File: src/rtl/wb_sel_pkg.sv
// Shared definitions for the Wishbone slave selector: FSM encoding,
// slave index constants, default read data and timeout counter width.
package wb_sel_pkg;

    typedef enum logic [1:0] {
        ST_IDLE = 2'd0,
        ST_BUSY = 2'd1,
        ST_DONE = 2'd2
    } wb_state_e;

    localparam int NUM_SLV = 3;

    localparam logic [1:0] IDX_REG   = 2'd0;
    localparam logic [1:0] IDX_UART0 = 2'd1;
    localparam logic [1:0] IDX_UART1 = 2'd2;

    localparam logic [31:0] DEF_DATA = 32'hFABDEFAC;

    localparam int CNT_W = 8;

endpackage

File: src/rtl/wb_ack_timer.sv
// Free-running wait counter for one slave access. Cleared while the
// selector is not waiting, counts each waiting cycle, and flags the
// last cycle the selector is willing to wait for an ack.
module wb_ack_timer #(
    parameter int CNT_W = 8,
    parameter int LIMIT = 255
) (
    input  logic WBs_CLK_i,
    input  logic WBs_RSTn_i,
    input  logic clr,
    input  logic en,
    output logic expire
);

    logic [CNT_W-1:0] cnt_q;

    // Wait-cycle counter: reset/clear dominate, otherwise count while enabled.
    always_ff @(posedge WBs_CLK_i) begin
        if (!WBs_RSTn_i || clr) begin
            cnt_q <= '0;
        end else if (en) begin
            cnt_q <= cnt_q + 1'b1;
        end
    end

    assign expire = (cnt_q == CNT_W'(LIMIT - 1));

endmodule

File: src/rtl/wb_slave_sel_ctrl.sv
// Wishbone slave selector between the AHB-to-FPGA bridge and three FPGA
// slaves (register file, UART0, UART1). Decodes the top two address bits,
// strobes the chosen slave, waits for its ack (or times out) and returns
// registered read data plus a one-cycle ack to the bridge.
//
// Handshake: the bridge raises CYC and STB together; a request is taken
// when both are seen high in IDLE. CYC must stay high until WBs_ACK_o has
// pulsed; dropping CYC while waiting abandons the access with no ack. A
// slave responds only while its slv_cyc_o bit is high, and its ack is
// honoured only in that window.
module wb_slave_sel_ctrl
    import wb_sel_pkg::*;
#(
    parameter int                   ADDRWIDTH     = 17,
    parameter int                   DATAWIDTH     = 32,
    parameter logic [1:0]           SEL_REG       = 2'b00,
    parameter logic [1:0]           SEL_UART0     = 2'b01,
    parameter logic [1:0]           SEL_UART1     = 2'b10,
    parameter int                   TIMEOUT_CYC   = 255,
    parameter logic [DATAWIDTH-1:0] DEF_REG_VALUE = DEF_DATA
) (
    input  logic                           WBs_CLK_i,
    input  logic                           WBs_RSTn_i,
    input  logic [ADDRWIDTH-1:0]           WBs_ADR_i,
    input  logic                           WBs_CYC_i,
    input  logic                           WBs_STB_i,
    input  logic                           WBs_WE_i,
    input  logic [3:0]                     WBs_BYTE_STB_i,
    input  logic [DATAWIDTH-1:0]           WBs_DAT_i,
    output logic [DATAWIDTH-1:0]           WBs_DAT_o,
    output logic                           WBs_ACK_o,
    output logic [NUM_SLV-1:0]             slv_cyc_o,
    input  logic [NUM_SLV*DATAWIDTH-1:0]   slv_dat_i,
    input  logic [NUM_SLV-1:0]             slv_ack_i,
    input  logic                           tmo_clr_i,
    output logic                           tmo_flag_o,
    output logic [ADDRWIDTH-1:0]           tmo_adr_o,
    output logic [1:0]                     dbg_state_o
);

    wb_state_e              state_q, state_d;
    logic [1:0]             idx_q, idx_d;
    logic [DATAWIDTH-1:0]   rdata_q, rdata_d;
    logic                   tmo_flag_d;
    logic [ADDRWIDTH-1:0]   tmo_adr_d;

    logic [1:0]             adr_sel;
    logic                   dec_mapped;
    logic [1:0]             dec_idx;
    logic                   sel_ack;
    logic [DATAWIDTH-1:0]   sel_dat;
    logic                   tmr_expire;

    // Write data, write enable and byte strobes reach the slaves straight
    // from the bridge; the selector itself never looks at them.
    logic unused_ok;
    assign unused_ok = ^{WBs_WE_i, WBs_BYTE_STB_i, WBs_DAT_i};

    assign adr_sel     = WBs_ADR_i[ADDRWIDTH-1 -: 2];
    assign dbg_state_o = state_q;

    wb_ack_timer #(
        .CNT_W (CNT_W),
        .LIMIT (TIMEOUT_CYC)
    ) u_ack_timer (
        .WBs_CLK_i  (WBs_CLK_i),
        .WBs_RSTn_i (WBs_RSTn_i),
        .clr        (state_q != ST_BUSY),
        .en         (state_q == ST_BUSY),
        .expire     (tmr_expire)
    );

    // Address decode: top two address bits pick a slave; the fourth code is unmapped.
    always_comb begin
        dec_mapped = 1'b1;
        dec_idx    = IDX_REG;
        case (adr_sel)
            SEL_REG:   dec_idx = IDX_REG;
            SEL_UART0: dec_idx = IDX_UART0;
            SEL_UART1: dec_idx = IDX_UART1;
            default:   dec_mapped = 1'b0;
        endcase
    end

    // Latched-slave muxing: ack/data from the selected slave, strobe only while waiting.
    always_comb begin
        sel_ack   = 1'b0;
        sel_dat   = '0;
        slv_cyc_o = '0;
        case (idx_q)
            IDX_REG: begin
                sel_ack      = slv_ack_i[0];
                sel_dat      = slv_dat_i[0*DATAWIDTH +: DATAWIDTH];
                slv_cyc_o[0] = (state_q == ST_BUSY);
            end
            IDX_UART0: begin
                sel_ack      = slv_ack_i[1];
                sel_dat      = slv_dat_i[1*DATAWIDTH +: DATAWIDTH];
                slv_cyc_o[1] = (state_q == ST_BUSY);
            end
            IDX_UART1: begin
                sel_ack      = slv_ack_i[2];
                sel_dat      = slv_dat_i[2*DATAWIDTH +: DATAWIDTH];
                slv_cyc_o[2] = (state_q == ST_BUSY);
            end
            default: begin
                sel_ack = 1'b0;
            end
        endcase
    end

    // Next-state logic: request decode, ack/timeout/abort handling, sticky timeout flag.
    always_comb begin
        state_d    = state_q;
        idx_d      = idx_q;
        rdata_d    = rdata_q;
        tmo_flag_d = tmo_flag_o & ~tmo_clr_i;
        tmo_adr_d  = tmo_adr_o;
        case (state_q)
            ST_IDLE: begin
                if (WBs_CYC_i && WBs_STB_i) begin
                    if (dec_mapped) begin
                        idx_d   = dec_idx;
                        state_d = ST_BUSY;
                    end else begin
                        rdata_d = DEF_REG_VALUE;
                        state_d = ST_DONE;
                    end
                end
            end
            ST_BUSY: begin
                if (!WBs_CYC_i) begin
                    state_d = ST_IDLE;
                end else if (sel_ack) begin
                    // A late ack in the final wait cycle still beats the timeout.
                    rdata_d = sel_dat;
                    state_d = ST_DONE;
                end else if (tmr_expire) begin
                    // Setting the flag overrides a clear arriving in the same cycle.
                    rdata_d    = DEF_REG_VALUE;
                    tmo_flag_d = 1'b1;
                    tmo_adr_d  = WBs_ADR_i;
                    state_d    = ST_DONE;
                end
            end
            ST_DONE: begin
                state_d = ST_IDLE;
            end
            default: begin
                state_d = ST_IDLE;
            end
        endcase
    end

    // State and output registers; the bridge ack/data are launched from DONE.
    always_ff @(posedge WBs_CLK_i) begin
        if (!WBs_RSTn_i) begin
            state_q    <= ST_IDLE;
            idx_q      <= IDX_REG;
            rdata_q    <= '0;
            WBs_ACK_o  <= 1'b0;
            WBs_DAT_o  <= '0;
            tmo_flag_o <= 1'b0;
            tmo_adr_o  <= '0;
        end else begin
            state_q    <= state_d;
            idx_q      <= idx_d;
            rdata_q    <= rdata_d;
            WBs_ACK_o  <= (state_q == ST_DONE);
            if (state_q == ST_DONE) begin
                WBs_DAT_o <= rdata_q;
            end
            tmo_flag_o <= tmo_flag_d;
            tmo_adr_o  <= tmo_adr_d;
        end
    end

endmodule

File: config.mk
export PLATFORM = asap7
export DESIGN_NAME = wb_slave_sel_ctrl
export DESIGN_NICKNAME = d
export VERILOG_FILES = /design/src/rtl/wb_sel_pkg.sv /design/src/rtl/wb_ack_timer.sv /design/src/rtl/wb_slave_sel_ctrl.sv
export SDC_FILE = /design/constraint.sdc
export NUM_CORES = 1
export LEC_CHECK = 0
export BUFFER_PORTS_ARGS = -buffer_cell BUFx2_ASAP7_75t_R
export CAP_MARGIN = 15
export CORE_ASPECT_RATIO = 1.2
export CORE_UTILIZATION = 54
export CORNER = BC
export DETAILED_ROUTE_END_ITERATION = 8
export GPL_TIMING_DRIVEN = 1
export PLACE_DENSITY = 0.91
export SYNTH_ARGS = -nofsm -noshare
export SYNTH_HDL_FRONTEND = slang
export SYNTH_SLANG_ARGS = --single-unit
File: constraint.sdc
# times in ps, capacitances in fF
create_clock -name WBs_CLK_i -period 297 [get_ports WBs_CLK_i]
set_clock_uncertainty 10 [all_clocks]
set_input_delay 0 -clock WBs_CLK_i [delete_from_list [all_inputs] [get_ports WBs_CLK_i]]
set_output_delay 0 -clock WBs_CLK_i [all_outputs]
set_load 2 [all_outputs]
After elaboration in Yosys (flattened, before gate mapping)
Index checks and enable logic that the tools add are counted.
Operators by class
  add/subtract/negate cells: 1
  equal/unequal tests: 13
  multiplexer cells: 23
  bitwise operators: 3
  reduce and logical (&&, ||, !) cells: 12
Operators with widths (number)
  $mux 32: 5
  $pmux 32 s3: 1
  $pmux 32 s2: 1
  $mux 2: 5
  $add 8x1->8 const B: 1
  $eq 8x8->1 const B: 1
  $mux 1: 8
  $pmux 2 s2: 2
  $eq 2x1->1 const B: 3
  $eq 2x2->1 const B: 3
  $logic_not 2->1: 3
  $ne 2x2->1 const B: 3
  $reduce_and 5->1: 1
  $ne 4x4->1 const B: 1
  $reduce_and 4->1: 1
  $ne 3x3->1 const B: 1
  $pmux 1 s3: 1
  $reduce_and 3->1: 1
  $reduce_or 3->1: 1
  $ne 2x1->1 const B: 1
  $not 1->1: 2
  $reduce_and 2->1: 1
  $reduce_bool 2->1: 1
  $and 1x1->1: 1
  other kinds (3): 3
Storage, ports and cells
  flip-flop bits (word level): 95
  input bits: 158
  output and inout port bits: 56
  word-level logic and storage cells: 60

Logic depth before layout (Yosys ltp)
Gate-level depths: netlist of the first run.
  depth in word-level cells: 6
  mapped depth: 8
  gate-level depth less buffers: 5

Hierarchy
From an unflattened synthesis of the first run, not the netlist that was laid out.
Second synthesis, totals
  cell total of the unflattened synthesis: 536
  area total of the unflattened synthesis: 67.462 µm²
By module, submodules not included
  wb_slave_sel_ctrl: times used 1, cells an instance 499, area an instance 62.271 µm², sequential area each 25.369 µm²
  wb_ack_timer: times used 1, cells an instance 37, area an instance 5.190 µm², sequential area each 2.333 µm²

Least setup slack after synthesis of the first run
Ideal clock, no wire load.
  path type: reg2reg
  from: register u_ack_timer.cnt_q[3]
  to: register tmo_adr_o[15]
  library setup time: 15.2 ps
  data arrival time: 186.8 ps
  data required time: 271.8 ps
  setup slack: 85.0 ps
  stages on the path, launching flop included: 7
  buffers on the path: 1
  clock period less this slack: 212.0 ps
  path through: DFFHQNx1 OR3x1 OR5x1 AO211x2 BUFx6f NAND2x1 OA211x2
On the way
  cells in the longest elaborated chain, start to end: 2
Ends and longest elaborated chain
  from (decl): RTL line wb_ack_timer.sv:15  | logic [CNT_W-1:0] cnt_q;
  from (signal assigned): RTL line wb_ack_timer.sv:22  | cnt_q <= cnt_q + 1'b1;
  $eq 8x8->1: RTL line wb_ack_timer.sv:26  | assign expire = (cnt_q == CNT_W'(LIMIT - 1));
  $reduce_and 4->1 (no line)
  to (signal assigned): RTL line wb_slave_sel_ctrl.sv:174  | tmo_adr_o <= tmo_adr_d;
  to (decl): RTL line wb_slave_sel_ctrl.sv:37  | output logic [ADDRWIDTH-1:0] tmo_adr_o,
No other way between the ends.
A chain may end at the register's enable or synchronous reset.

Worst setup path after layout of the first run
  from: register u_ack_timer.cnt_q[3]
  to: register tmo_flag_o
On the way
  cells in the longest elaborated chain, start to end: 5
Ends and longest elaborated chain
  $eq 8x8->1: RTL line wb_ack_timer.sv:26
  $mux 1: RTL line wb_slave_sel_ctrl.sv:138  | end else if (tmr_expire) begin
  $mux 1: RTL line wb_slave_sel_ctrl.sv:134  | end else if (sel_ack) begin
  $mux 1: RTL line wb_slave_sel_ctrl.sv:132  | if (!WBs_CYC_i) begin
  $mux 1: RTL line wb_slave_sel_ctrl.sv:119  | case (state_q)
  to (signal assigned): RTL line wb_slave_sel_ctrl.sv:173  | tmo_flag_o <= tmo_flag_d;
  to (decl): RTL line wb_slave_sel_ctrl.sv:36  | output logic tmo_flag_o,
No other way between the ends.

==> results.sh, run 1 <==
export IMPL_status="finished, final reports clean"
export IMPL_vias=6486
export IMPL_min_period_over_period_pct=88.9
export IMPL_ys_ff_latch=95
export IMPL_port_buffers=176
export IMPL_clkPwrFrac_pct=37.7
export IMPL_cts_tree="built"
export IMPL_synth_cells=563
export IMPL_switching_power_mw=0.267
export IMPL_hold_viol_final=0
export IMPL_grt_use_total_pct=12.8
export IMPL_hpwl_um=1200
export IMPL_pwr_share_comb_pct=18.7
export IMPL_cts_resized=0
export IMPL_crit_slowest_cell="AO211x2"
export IMPL_grt_overflow_total=0
export IMPL_yosysTopAreaCellShare_pct=39.7
export IMPL_initial_core_util_pct=55.7
export IMPL_p_per_area_mw_per_mm2=12100
export IMPL_p_leak_nw=62.4
export IMPL_reg2reg_depth=7
export IMPL_crit_chain="OR3x1 > OR5x1 > AO211x2 > OA21x2 > BUFx2 > NOR2x1 > BUFx2"
export IMPL_ys_warn_count=1
export IMPL_cts_root_buf="BUFx4"
export IMPL_grt_max_degree=58
export IMPL_yosysMostFrequentCell="DFFHQNx1"
export IMPL_synth_area_per_cell_sq_um=0.124
export IMPL_crit_family="compound AO/OA/AOI/OAI gates"
export IMPL_grt_pass1_vias=6434
export IMPL_synthFlopType="DFFHQNx1"
export IMPL_drive_gt1_share_pct=54.9
export IMPL_slew_viol_final=0
export IMPL_dp_slack_ps=56.5
export IMPL_placementRows=45
export IMPL_cts_max_level=3
export IMPL_drt_iter0_drc=121
export IMPL_multi_input_area_sq_um=34.0
export IMPL_fill_cells=540
export IMPL_rsz0062_at_grt="false"
export IMPL_synth_cell_type_count=34
export IMPL_wirelength_um=1880
export IMPL_cts_num_sinks=95
export IMPL_clockBufferDepth=2
export IMPL_die_y_um=14.5
export IMPL_core_area_sq_um=125
export IMPL_min_path_type="primary input to flop"
export IMPL_worst_slew_pin_slew_ps=177
export IMPL_numCtsBuffers=9
export IMPL_cp_start_kind="flop"
export IMPL_end_kind="flop"
export IMPL_min_path_cells=5
export IMPL_ys_top_cells_by_area="DFFHQNx1 (40%), OA211x2 (12%), AO21x1 (9.4%), INVx1 (5.8%), AND2x2 (4.9%)"
export IMPL_drt_wirelength_per_cell_um=1.97
export IMPL_critPathRequiredTime_ps=330
export IMPL_boundaryPins=214
export IMPL_cp_max_fo=35
export IMPL_ant_nets=0
export IMPL_p_seq_share_pct=43.6
export IMPL_clkTransAtPathRegs_ps=21
export IMPL_postCtsSetupBuffers=0
export IMPL_die_area_sq_um=179
export IMPL_arrival_ps=297
export IMPL_ir_worst_vdd_mv=8.27
export IMPL_setup_viol=0
export IMPL_cp_num_cells=7
export IMPL_syn_cell_area_sq_um=69.8
export IMPL_area_growth_pct=37.0
export IMPL_ys_seq_area_share_pct=39.7
export IMPL_critPathKind="flop to flop"
export IMPL_p_int_mw=0.892
export IMPL_antenna_cells=0
export IMPL_period_needed_ps=264
export IMPL_cap_violations=0
export IMPL_ys_async_sr_fraction_pct=0
export IMPL_crit_top_cell="BUFx2"
export IMPL_via_per_inst=6.82
export IMPL_synth_nets=721
export IMPL_fin_nets=1014
export IMPL_regArea_sq_um=27.7
export IMPL_drt_pass1_iterations=4
export IMPL_fmax_ghz=3.79
export IMPL_clock_latency_ps=48
export IMPL_fin_ws_ps=32.9
export IMPL_synth_commonest_cells="DFFHQNx1 (95), INVx1 (92), AO21x1 (75), OA211x2 (74), AND2x2 (39)"
export IMPL_maxSlewHeadroom_pct=44.6
export IMPL_die_x_um=12.4
export IMPL_grt_pass1_wl_um=2990
export IMPL_fin_setup_tns_ps=0
export IMPL_synth_largest_area_cell="DFFHQNx1"
export IMPL_path_buf_inv=2
export IMPL_drc=0
export IMPL_globalplace_congestion=0.554
export IMPL_cts_hold_buffers=144
export IMPL_max_stage_delay_ps=54
export IMPL_swShare_pct=23.0
path summary, 6_finish.rpt:
check	start	slack, ps	endpoint
setup reg to reg	u_ack_timer.cnt_q[3]$_SDFFE_PP0P_	33	tmo_flag_o$_SDFF_PN0_
hold reg to reg	rdata_q[4]$_SDFFE_PN0P_	37	rdata_q[4]$_SDFFE_PN0P_
hold / removal	slv_dat_i[79]	4	rdata_q[15]$_SDFFE_PN0P_
setup / recovery	u_ack_timer.cnt_q[3]$_SDFFE_PP0P_	33	tmo_flag_o$_SDFF_PN0_
layer usage:
layer  wire (um)  GRT usage, %  part of all wire, %
M5           104          4.67                  5.5
M7             0             0                    0
M6             0             0                    0
M4           224          4.27                   12
M3           968          27.9                   52
M2           578          25.0                   31
power groups by stage:
stage          clock (mW)  sequential [mW]  combinational (mW)
3_3_place_gp            0            0.525               0.175
6_report            0.438            0.505               0.217
2_1_floorplan           0            0.523               0.129
3_5_place_dp            0            0.525               0.178
5_1_grt             0.452            0.506               0.225
4_1_cts             0.439            0.505               0.213
tightest hold or removal path, stage by stage:
cell     delay [ps]
BUFx2            10
AO21x1           11
AO22x1           14
OR4x1            11
OA211x2          16
state kept, by name, indices dropped and copies added (netlist names):
name,cells
tmo_flag_o,1
u_ack_timer.cnt_q,8
rdata_q,32
WBs_ACK_o,1
tmo_adr_o,17
dbg_state_o,2
WBs_DAT_o,32
idx_q,2
placed cells by master (no fill, tap or decap), types with 2 or more instances in the layout:
master    instances
BUFx2           321
DFFHQNx1         95
INVx1            92
AO21x1           75
OA211x2          74
AND2x2           39
OR4x1            33
NAND2x1          24
AO22x1           23
AND3x1           11
BUFx3            10
AOI22x1           9
AOI21x1           9
BUFx4             9
OR3x1             5
NOR2x1            4
BUFx24            4
AO211x2           3
OAI21x1           3
OR2x4             2
OA21x2            2
BUFx4f            2
layout make-up:
class / instances / area share (%)
flip-flops and latches: 95 / 28.9
multi-input cells: 326 / 35.5
inverters: 94 / 4.37
clock buffers: 16 / 3.11
repair buffers: 330 / 25.3
well taps: 90 / 2.74
per-stage QoR:
stage                     instance area [sq um]  hold slack [ps]  power (mW)  cells  utilization (%)
after detailed placement                   82.2             11.2       0.703    791             65.6
after global placement                     82.2             10.8       0.699    791             65.6
final                                      95.7             3.92        1.16    951             76.4
after global routing                       95.7             2.70        1.18    951             76.4
after floorplan                            69.8           -0.906       0.653    563                -
after CTS                                  95.7             1.87        1.16    951             76.4
kinds of logic (layout without fill, tap and decap cells):
group / after synthesis / count (layout) / synth area share (%)
simple gates: 126 / 126 / 17.0
compound gates: 198 / 198 / 31.3
flops: 95 / 95 / 39.7
xor+xnor: 2 / 2 / 0.459
buf+inv: 142 / 440 / 11.6
(Power assumes the default switching activity.)
==> run 2, diff against run 1 <==
--- a/config.mk
+++ b/config.mk
@@ -8,11 +8,13 @@
 export BUFFER_PORTS_ARGS = -buffer_cell BUFx2_ASAP7_75t_R
 export CAP_MARGIN = 15
 export CORE_ASPECT_RATIO = 1.2
-export CORE_UTILIZATION = 54
+export CORE_UTILIZATION = 51
 export CORNER = BC
+export CTS_BUF_LIST = BUFx16f_ASAP7_75t_R
+export CTS_CLUSTER_DIAMETER = 5
 export DETAILED_ROUTE_END_ITERATION = 8
 export GPL_TIMING_DRIVEN = 1
-export PLACE_DENSITY = 0.91
+export PLACE_DENSITY = 0.87
 export SYNTH_ARGS = -nofsm -noshare
 export SYNTH_HDL_FRONTEND = slang
 export SYNTH_SLANG_ARGS = --single-unit
==> constraint.sdc (replaced) <==
# times in ps, capacitances in fF
create_clock -name WBs_CLK_i -period 290 [get_ports WBs_CLK_i]
set_clock_uncertainty 10 [all_clocks]
set_input_delay 0 -clock WBs_CLK_i [delete_from_list [all_inputs] [get_ports WBs_CLK_i]]
set_output_delay 0 -clock WBs_CLK_i [all_outputs]
set_load 2 [all_outputs]
==> run 2 against run 1 <==
  * Final area fell by 3.4%
  * Largest power group is now the clock network
  * Combinational power fell by 6%
  * Critical path type unchanged
  * Die area rose by 5.0%
  * Critical path depth did not move
  * Utilization fell by 7.9 points
  * Worst hold slack got worse by 0.95 ps
==> results.sh, run 2 (synthesis gave the netlist of run 1 again) <==
export IMPL_status="finished, final reports clean"
export IMPL_min_period_over_period_pct=84.7
export IMPL_arrival_ps=264
export IMPL_fin_setup_tns_ps=0
export IMPL_cts_tree="built"
export IMPL_regArea_sq_um=27.7
export IMPL_path_buf_inv=2
export IMPL_clock_latency_ps=38
export IMPL_crit_chain="OR3x1 > OR5x1 > AO211x2 > BUFx3 > NAND2x1 > OA211x2 > BUFx2"
export IMPL_globalplace_congestion=0.565
export IMPL_period_needed_ps=246
export IMPL_hold_viol_final=0
export IMPL_instances_no_fill=894
export IMPL_grt_use_total_pct=11.0
export IMPL_final_common_cell="BUFx2"
export IMPL_cap_violations=0
export IMPL_end_kind="flop"
export IMPL_drive_gt1_share_pct=51.5
export IMPL_cp_start_kind="flop"
export IMPL_ir_worst_vdd_mv=8.23
export IMPL_die_area_sq_um=188
export IMPL_p_leak_nw=60.1
export IMPL_crit_slowest_cell="DFFHQNx1"
export IMPL_cts_num_sinks=95
export IMPL_antenna_cells=0
export IMPL_dp_slack_ps=51.3
export IMPL_slew_viol_final=0
export IMPL_fmax_ghz=4.07
export IMPL_cp_max_fo=12
export IMPL_critPathRequiredTime_ps=308
export IMPL_grt_overflow_total=0
export IMPL_fin_nets=953
export IMPL_core_area_sq_um=135
export IMPL_clockBufferDepth=2
export IMPL_placementRows=47
export IMPL_critPathKind="flop to flop"
export IMPL_drc=0
export IMPL_layout_common_cells="BUFx2 (258), DFFHQNx1 (95), INVx1 (92), AO21x1 (75), OA211x2 (74)"
export IMPL_worst_slew_pin_slew_ps=161
export IMPL_ant_nets=0
export IMPL_fin_ws_ps=44.3
export IMPL_vias=5996
export IMPL_numCtsBuffers=9
export IMPL_drt_iter0_drc=193
export IMPL_maxSlewHeadroom_pct=49.8
export IMPL_cts_root_buf="BUFx16f"
export IMPL_drt_wirelength_per_cell_um=1.88
export IMPL_clkTransAtPathRegs_ps=10
export IMPL_setup_viol=0
export IMPL_drt_pass1_iterations=3
export IMPL_dp_cells=796
export IMPL_grt_pass1_wl_um=2720
export IMPL_whs_ps=2.98
export IMPL_max_stage_delay_ps=49
export IMPL_initial_core_util_pct=51.7
export IMPL_via_per_inst=6.71
export IMPL_port_buffers=176
export IMPL_crit_family="simple AND/OR/NAND/NOR gates"
export IMPL_multi_input_area_sq_um=34.0
export IMPL_reg_top3="WBs_DAT_o x32, rdata_q x32, tmo_adr_o x17"
export IMPL_cts_max_level=3
export IMPL_p_per_area_mw_per_mm2=13700
export IMPL_cts_resized=0
export IMPL_grt_max_degree=47
export IMPL_rsz0062_at_grt="false"
export IMPL_hpwl_um=1200
export IMPL_boundaryPins=214
export IMPL_die_x_um=12.7
export IMPL_area_growth_pct=32.4
export IMPL_wirelength_um=1680
export IMPL_die_y_um=14.8
export IMPL_min_path_type="primary input to flop"
export IMPL_fill_cells=655
export IMPL_grt_pass1_vias=5728
## run 2: cell count changes in the layout (fill, tap and decap cells not counted)
cell          before  now
BUFx2            321  258
BUFx16f            0   10
BUFx4              9    0
BUFx24             4    0
INVx3              0    3
BUFx4f             2    0
BUFx6f             0    2
BUFx3             10    9
CKINVDCx5p33       0    1
INVx2              1    2
INVx5              1    2
## run 2: timing repair
| item | CTS | global route |
|---|---|---|
| setup buffers | 0 | 0 |
| hold buffers | 82 | 0 |
| hold endpoints to repair | 31 | 0 |
## run 2: per-layer routing
layer / track usage (%) / up-vias / wire [um]
M7: 0 / - / 0
M6: 0 / 0 / 0
M5: 3.69 / 0 / 71
M4: 4.23 / 76 / 206
M3: 21.5 / 403 / 784
M2: 24.0 / 3102 / 619
M1: - / 2415 / -
## run 2: path summary, 6_finish.rpt
kind | from | to | slack, ps | cells after the start
worst max-delay path | u_ack_timer.cnt_q[3]$_SDFFE_PP0P_ | tmo_adr_o[13]$_SDFFE_PN0P_ | 44 | 7
worst min-delay path | slv_dat_i[51] | rdata_q[19]$_SDFFE_PN0P_ | 3 | 4
worst max register to register | u_ack_timer.cnt_q[3]$_SDFFE_PP0P_ | tmo_adr_o[13]$_SDFFE_PN0P_ | 44 | 7
worst min register to register | rdata_q[17]$_SDFFE_PN0P_ | rdata_q[17]$_SDFFE_PN0P_ | 36 | 2
## run 2: tightest hold or removal path, delay by kind of cell
| family | cells | cell delay [ps] |
|---|---|---|
| AOI/OAI and AO/OA | 2 | 30 |
| and+or+nand+nor | 1 | 11 |
| buffers and inverters | 1 | 10 |
## run 2: area by class of cell
class	instances	area share, %
well taps	94	2.97
flip-flops and latches	95	30.0
inverters	94	4.53
clock buffers	10	3.47
clock inverters	6	0.757
repair buffers	269	21.5
multi-input cells	326	36.8
## run 2: where the power goes
part	switching [mW]	internal (mW)
clock network	0.210	0.325
registers	0.00640	0.518
logic	0.0900	0.114
## run 2: metrics by stage
| step | util (%) | total power [mW] | cell area, sq um |
|---|---|---|---|
| global placement | 61.2 | 0.715 | 82.6 |
| global route | 68.5 | 1.29 | 92.4 |
| finish | 68.5 | 1.26 | 92.4 |
| CTS | 68.5 | 1.27 | 92.4 |
| floorplan | - | 0.668 | 69.8 |
| detailed placement | 61.2 | 0.718 | 82.6 |
==> run 3, diff against run 2 <==
--- a/config.mk
+++ b/config.mk
@@ -5,6 +5,7 @@
 export SDC_FILE = /design/constraint.sdc
 export NUM_CORES = 1
 export LEC_CHECK = 0
+export ABC_AREA = 1
 export BUFFER_PORTS_ARGS = -buffer_cell BUFx2_ASAP7_75t_R
 export CAP_MARGIN = 15
 export CORE_ASPECT_RATIO = 1.2
@@ -14,7 +15,7 @@
 export CTS_CLUSTER_DIAMETER = 5
 export DETAILED_ROUTE_END_ITERATION = 8
 export GPL_TIMING_DRIVEN = 1
-export PLACE_DENSITY = 0.87
+export PLACE_DENSITY = 0.86
 export SYNTH_ARGS = -nofsm -noshare
 export SYNTH_HDL_FRONTEND = slang
 export SYNTH_SLANG_ARGS = --single-unit
==> constraint.sdc (replaced) <==
# times in ps, capacitances in fF
create_clock -name WBs_CLK_i -period 240 [get_ports WBs_CLK_i]
set_clock_uncertainty 10 [all_clocks]
set_input_delay 0 -clock WBs_CLK_i [delete_from_list [all_inputs] [get_ports WBs_CLK_i]]
set_output_delay 0 -clock WBs_CLK_i [all_outputs]
set_load 2 [all_outputs]
==> run 3 against run 2 <==
  * Wire length increased by 11%
  * Combinational power increased by 74%
  * Final area grew 13%
  * Synthesized cell count rose by 8.3%
  * Global-route usage grew 0.86 points
  * Critical path depth grew 3
  * Worst hold slack got worse by 1.4 ps
  * Cell count rose by 18%
  * Flip-flop and latch count did not move
  * Highest routed layer unchanged
==> results.sh, run 3 <==
export IMPL_status="finished, final reports clean"
export IMPL_ant_nets=0
export IMPL_p_per_area_mw_per_mm2=15900
export IMPL_min_path_type="primary input to flop"
export IMPL_grt_pass1_wl_um=3010
export IMPL_synth_cell_type_count=24
export IMPL_initial_core_util_pct=52.1
export IMPL_drc=0
export IMPL_yosysTopAreaCellShare_pct=37.6
export IMPL_drive_gt1_share_pct=46.6
export IMPL_drt_pass1_iterations=6
export IMPL_cts_root_buf="BUFx16f"
export IMPL_synthFlopType="DFFHQNx1"
export IMPL_core_area_sq_um=141
export IMPL_crit_path_start="idx_q[1]$_SDFFE_PN0P_"
export IMPL_cts_tree="built"
export IMPL_synth_largest_area_cell="DFFHQNx1"
export IMPL_period_needed_ps=230
export IMPL_maxSlewHeadroom_pct=59.5
export IMPL_grt_use_total_pct=11.8
export IMPL_cp_max_fo=18
export IMPL_cap_violations=0
export IMPL_reg_top3="WBs_DAT_o x32, rdata_q x32, tmo_adr_o x17"
export IMPL_end_kind="flop"
export IMPL_die_area_sq_um=197
export IMPL_synth_nets=768
export IMPL_arrival_ps=246
export IMPL_wirelength_um=1870
export IMPL_ys_ff_latch=95
export IMPL_drt_wirelength_per_cell_um=1.78
export IMPL_critPathRequiredTime_ps=256
export IMPL_min_period_over_period_pct=95.7
export IMPL_critPathKind="flop to flop"
export IMPL_placed_area_sq_um=87.8
export IMPL_worst_r2r_startpoint="idx_q[1]$_SDFFE_PN0P_"
export IMPL_synth_area_per_cell_sq_um=0.121
export IMPL_p_leak_nw=63.7
export IMPL_final_cell_area_sq_um=104
export IMPL_via_per_inst=6.15
export IMPL_port_buffers=176
export IMPL_fin_nets=1108
export IMPL_grt_max_degree=64
export IMPL_final_common_cell="BUFx2"
export IMPL_worst_slew_pin_slew_ps=130
export IMPL_yosysMostFrequentCell="INVx1"
export IMPL_antenna_cells=0
export IMPL_reg2reg_slack_ps=10
export IMPL_clkTransAtPathRegs_ps=13
export IMPL_grt_pass1_vias=6564
export IMPL_fmax_ghz=4.35
export IMPL_ir_worst_vdd_mv=10.1
export IMPL_hpwl_um=1230
export IMPL_ys_seq_area_share_pct=37.6
export IMPL_postCtsSetupBuffers=0
export IMPL_r2r_end="rdata_q[26]$_SDFFE_PN0P_"
export IMPL_ys_top_cells_by_area="DFFHQNx1 (38%), NOR2x1 (8.8%), NAND2x1 (8.4%), INVx1 (6.8%), AOI21x1 (6.8%)"
export IMPL_cts_num_sinks=95
export IMPL_setup_viol=0
export IMPL_globalplace_congestion=0.573
export IMPL_die_y_um=15.2
export IMPL_ys_async_sr_fraction_pct=0
export IMPL_boundaryPins=214
export IMPL_die_x_um=13.0
export IMPL_reg2reg_depth=10
export IMPL_cts_max_level=3
export IMPL_clockBufferDepth=2
export IMPL_hold_viol_final=0
export IMPL_whs_ps=1.62
export IMPL_layout_common_cells="BUFx2 (348), INVx1 (116), DFFHQNx1 (94), NOR2x1 (74), NAND2x1 (70)"
export IMPL_cp_start_kind="flop"
export IMPL_vias=6465
export IMPL_fin_setup_tns_ps=0
export IMPL_synth_cells=610
export IMPL_clock_latency_ps=41
export IMPL_grt_overflow_total=0
export IMPL_drt_iter0_drc=119
export IMPL_placementRows=48
export IMPL_numCtsBuffers=9
export IMPL_area_growth_pct=41.2
export IMPL_rsz0062_at_grt="false"
export IMPL_synth_commonest_cells="INVx1 (115), DFFHQNx1 (95), NOR2x1 (74), NAND2x1 (71), AOI21x1 (43)"
export IMPL_setup_worst_path_end="rdata_q[26]$_SDFFE_PN0P_"
export IMPL_ys_warn_count=1
export IMPL_syn_cell_area_sq_um=73.6
export IMPL_slew_viol_final=0
==> run 3: metrics by stage <==
stage | setup WS, ps | utilization [%] | power [mW] | std cells
6_report | 10.2 | 73.6 | 1.66 | 1051
5_1_grt | 4.59 | 73.6 | 1.69 | 1051
3_3_place_gp | 14.6 | 62.1 | 0.955 | 863
3_5_place_dp | 12.0 | 62.1 | 0.960 | 863
2_1_floorplan | 30.3 | - | 0.886 | 610
4_1_cts | 6.67 | 73.6 | 1.65 | 1051
==> run 3: final cells by class <==
| cell class | count | area [sq um] |
|---|---|---|
| Timing Repair Buffer | 367 | 27.4 |
| Sequential cell | 95 | 27.7 |
| Clock inverter | 6 | 0.423 |
| Clock buffer | 10 | 3.21 |
| Fill cell | 598 | 37.4 |
| Tap cell | 96 | 2.80 |
| Inverter | 119 | 5.28 |
| Multi-Input combinational cell | 358 | 37.2 |
==> run 3: worst min path at each step <==
stage	from	end	slack, ps	depth (start not counted)
after floorplan	WBs_ADR_i[0]	tmo_adr_o[0]$_SDFFE_PN0P_	-8	2
after global placement	WBs_ADR_i[11]	tmo_adr_o[11]$_SDFFE_PN0P_	4	3
after detailed placement	WBs_ADR_i[6]	tmo_adr_o[6]$_SDFFE_PN0P_	4	3
after CTS	WBs_ADR_i[16]	tmo_adr_o[16]$_SDFFE_PN0P_	2	6
after global routing	WBs_RSTn_i	u_ack_timer.cnt_q[2]$_SDFFE_PP0P_	4	4
final	WBs_RSTn_i	u_ack_timer.cnt_q[2]$_SDFFE_PP0P_	2	4
==> run 3: kinds of logic (layout without fill, tap and decap cells) <==
kind of cell    after synthesis  count (layout)  synth area share [%]
compound gates              172             172                  27.2
xor+xnor                      1               1                 0.218
buf+inv                     157             502                  11.9
flops                        95              95                  37.6
simple gates                185             185                  23.0
==> run 3: worst max-delay path, stage by stage (launching register included) <==
cell,delay [ps]
DFFHQNx1,56
INVx2,14
NAND3x1,12
NAND2x1,16
NOR2x2,16
NOR2x2,10
BUFx3,27
OA21x2,21
BUFx2,13
NOR2x1,8
NOR2x1,8
==> run 3: layer usage <==
layer  global-route usage [%]  part of all wire (%)  routed length [um]
M2                       21.8                    30                 569
M3                       25.4                    51                 963
M4                       4.90                    11                 204
M5                       5.38                   7.2                 134
M6                          0                     0                   0
M7                          0                     0                   0
==> run 3: timing repair <==
action / CTS / global route
gates resized for setup: 0 / 1
endpoints found under the setup margin: 0 / 2
endpoints found under the hold margin: 58 / 0
hold buffers: 172 / 0
==> run 3: where the power goes <==
group	switching, mW	total, mW	internal (mW)
combinational	0.178	0.354	0.176
clock	0.252	0.641	0.389
sequential	0.0162	0.662	0.646
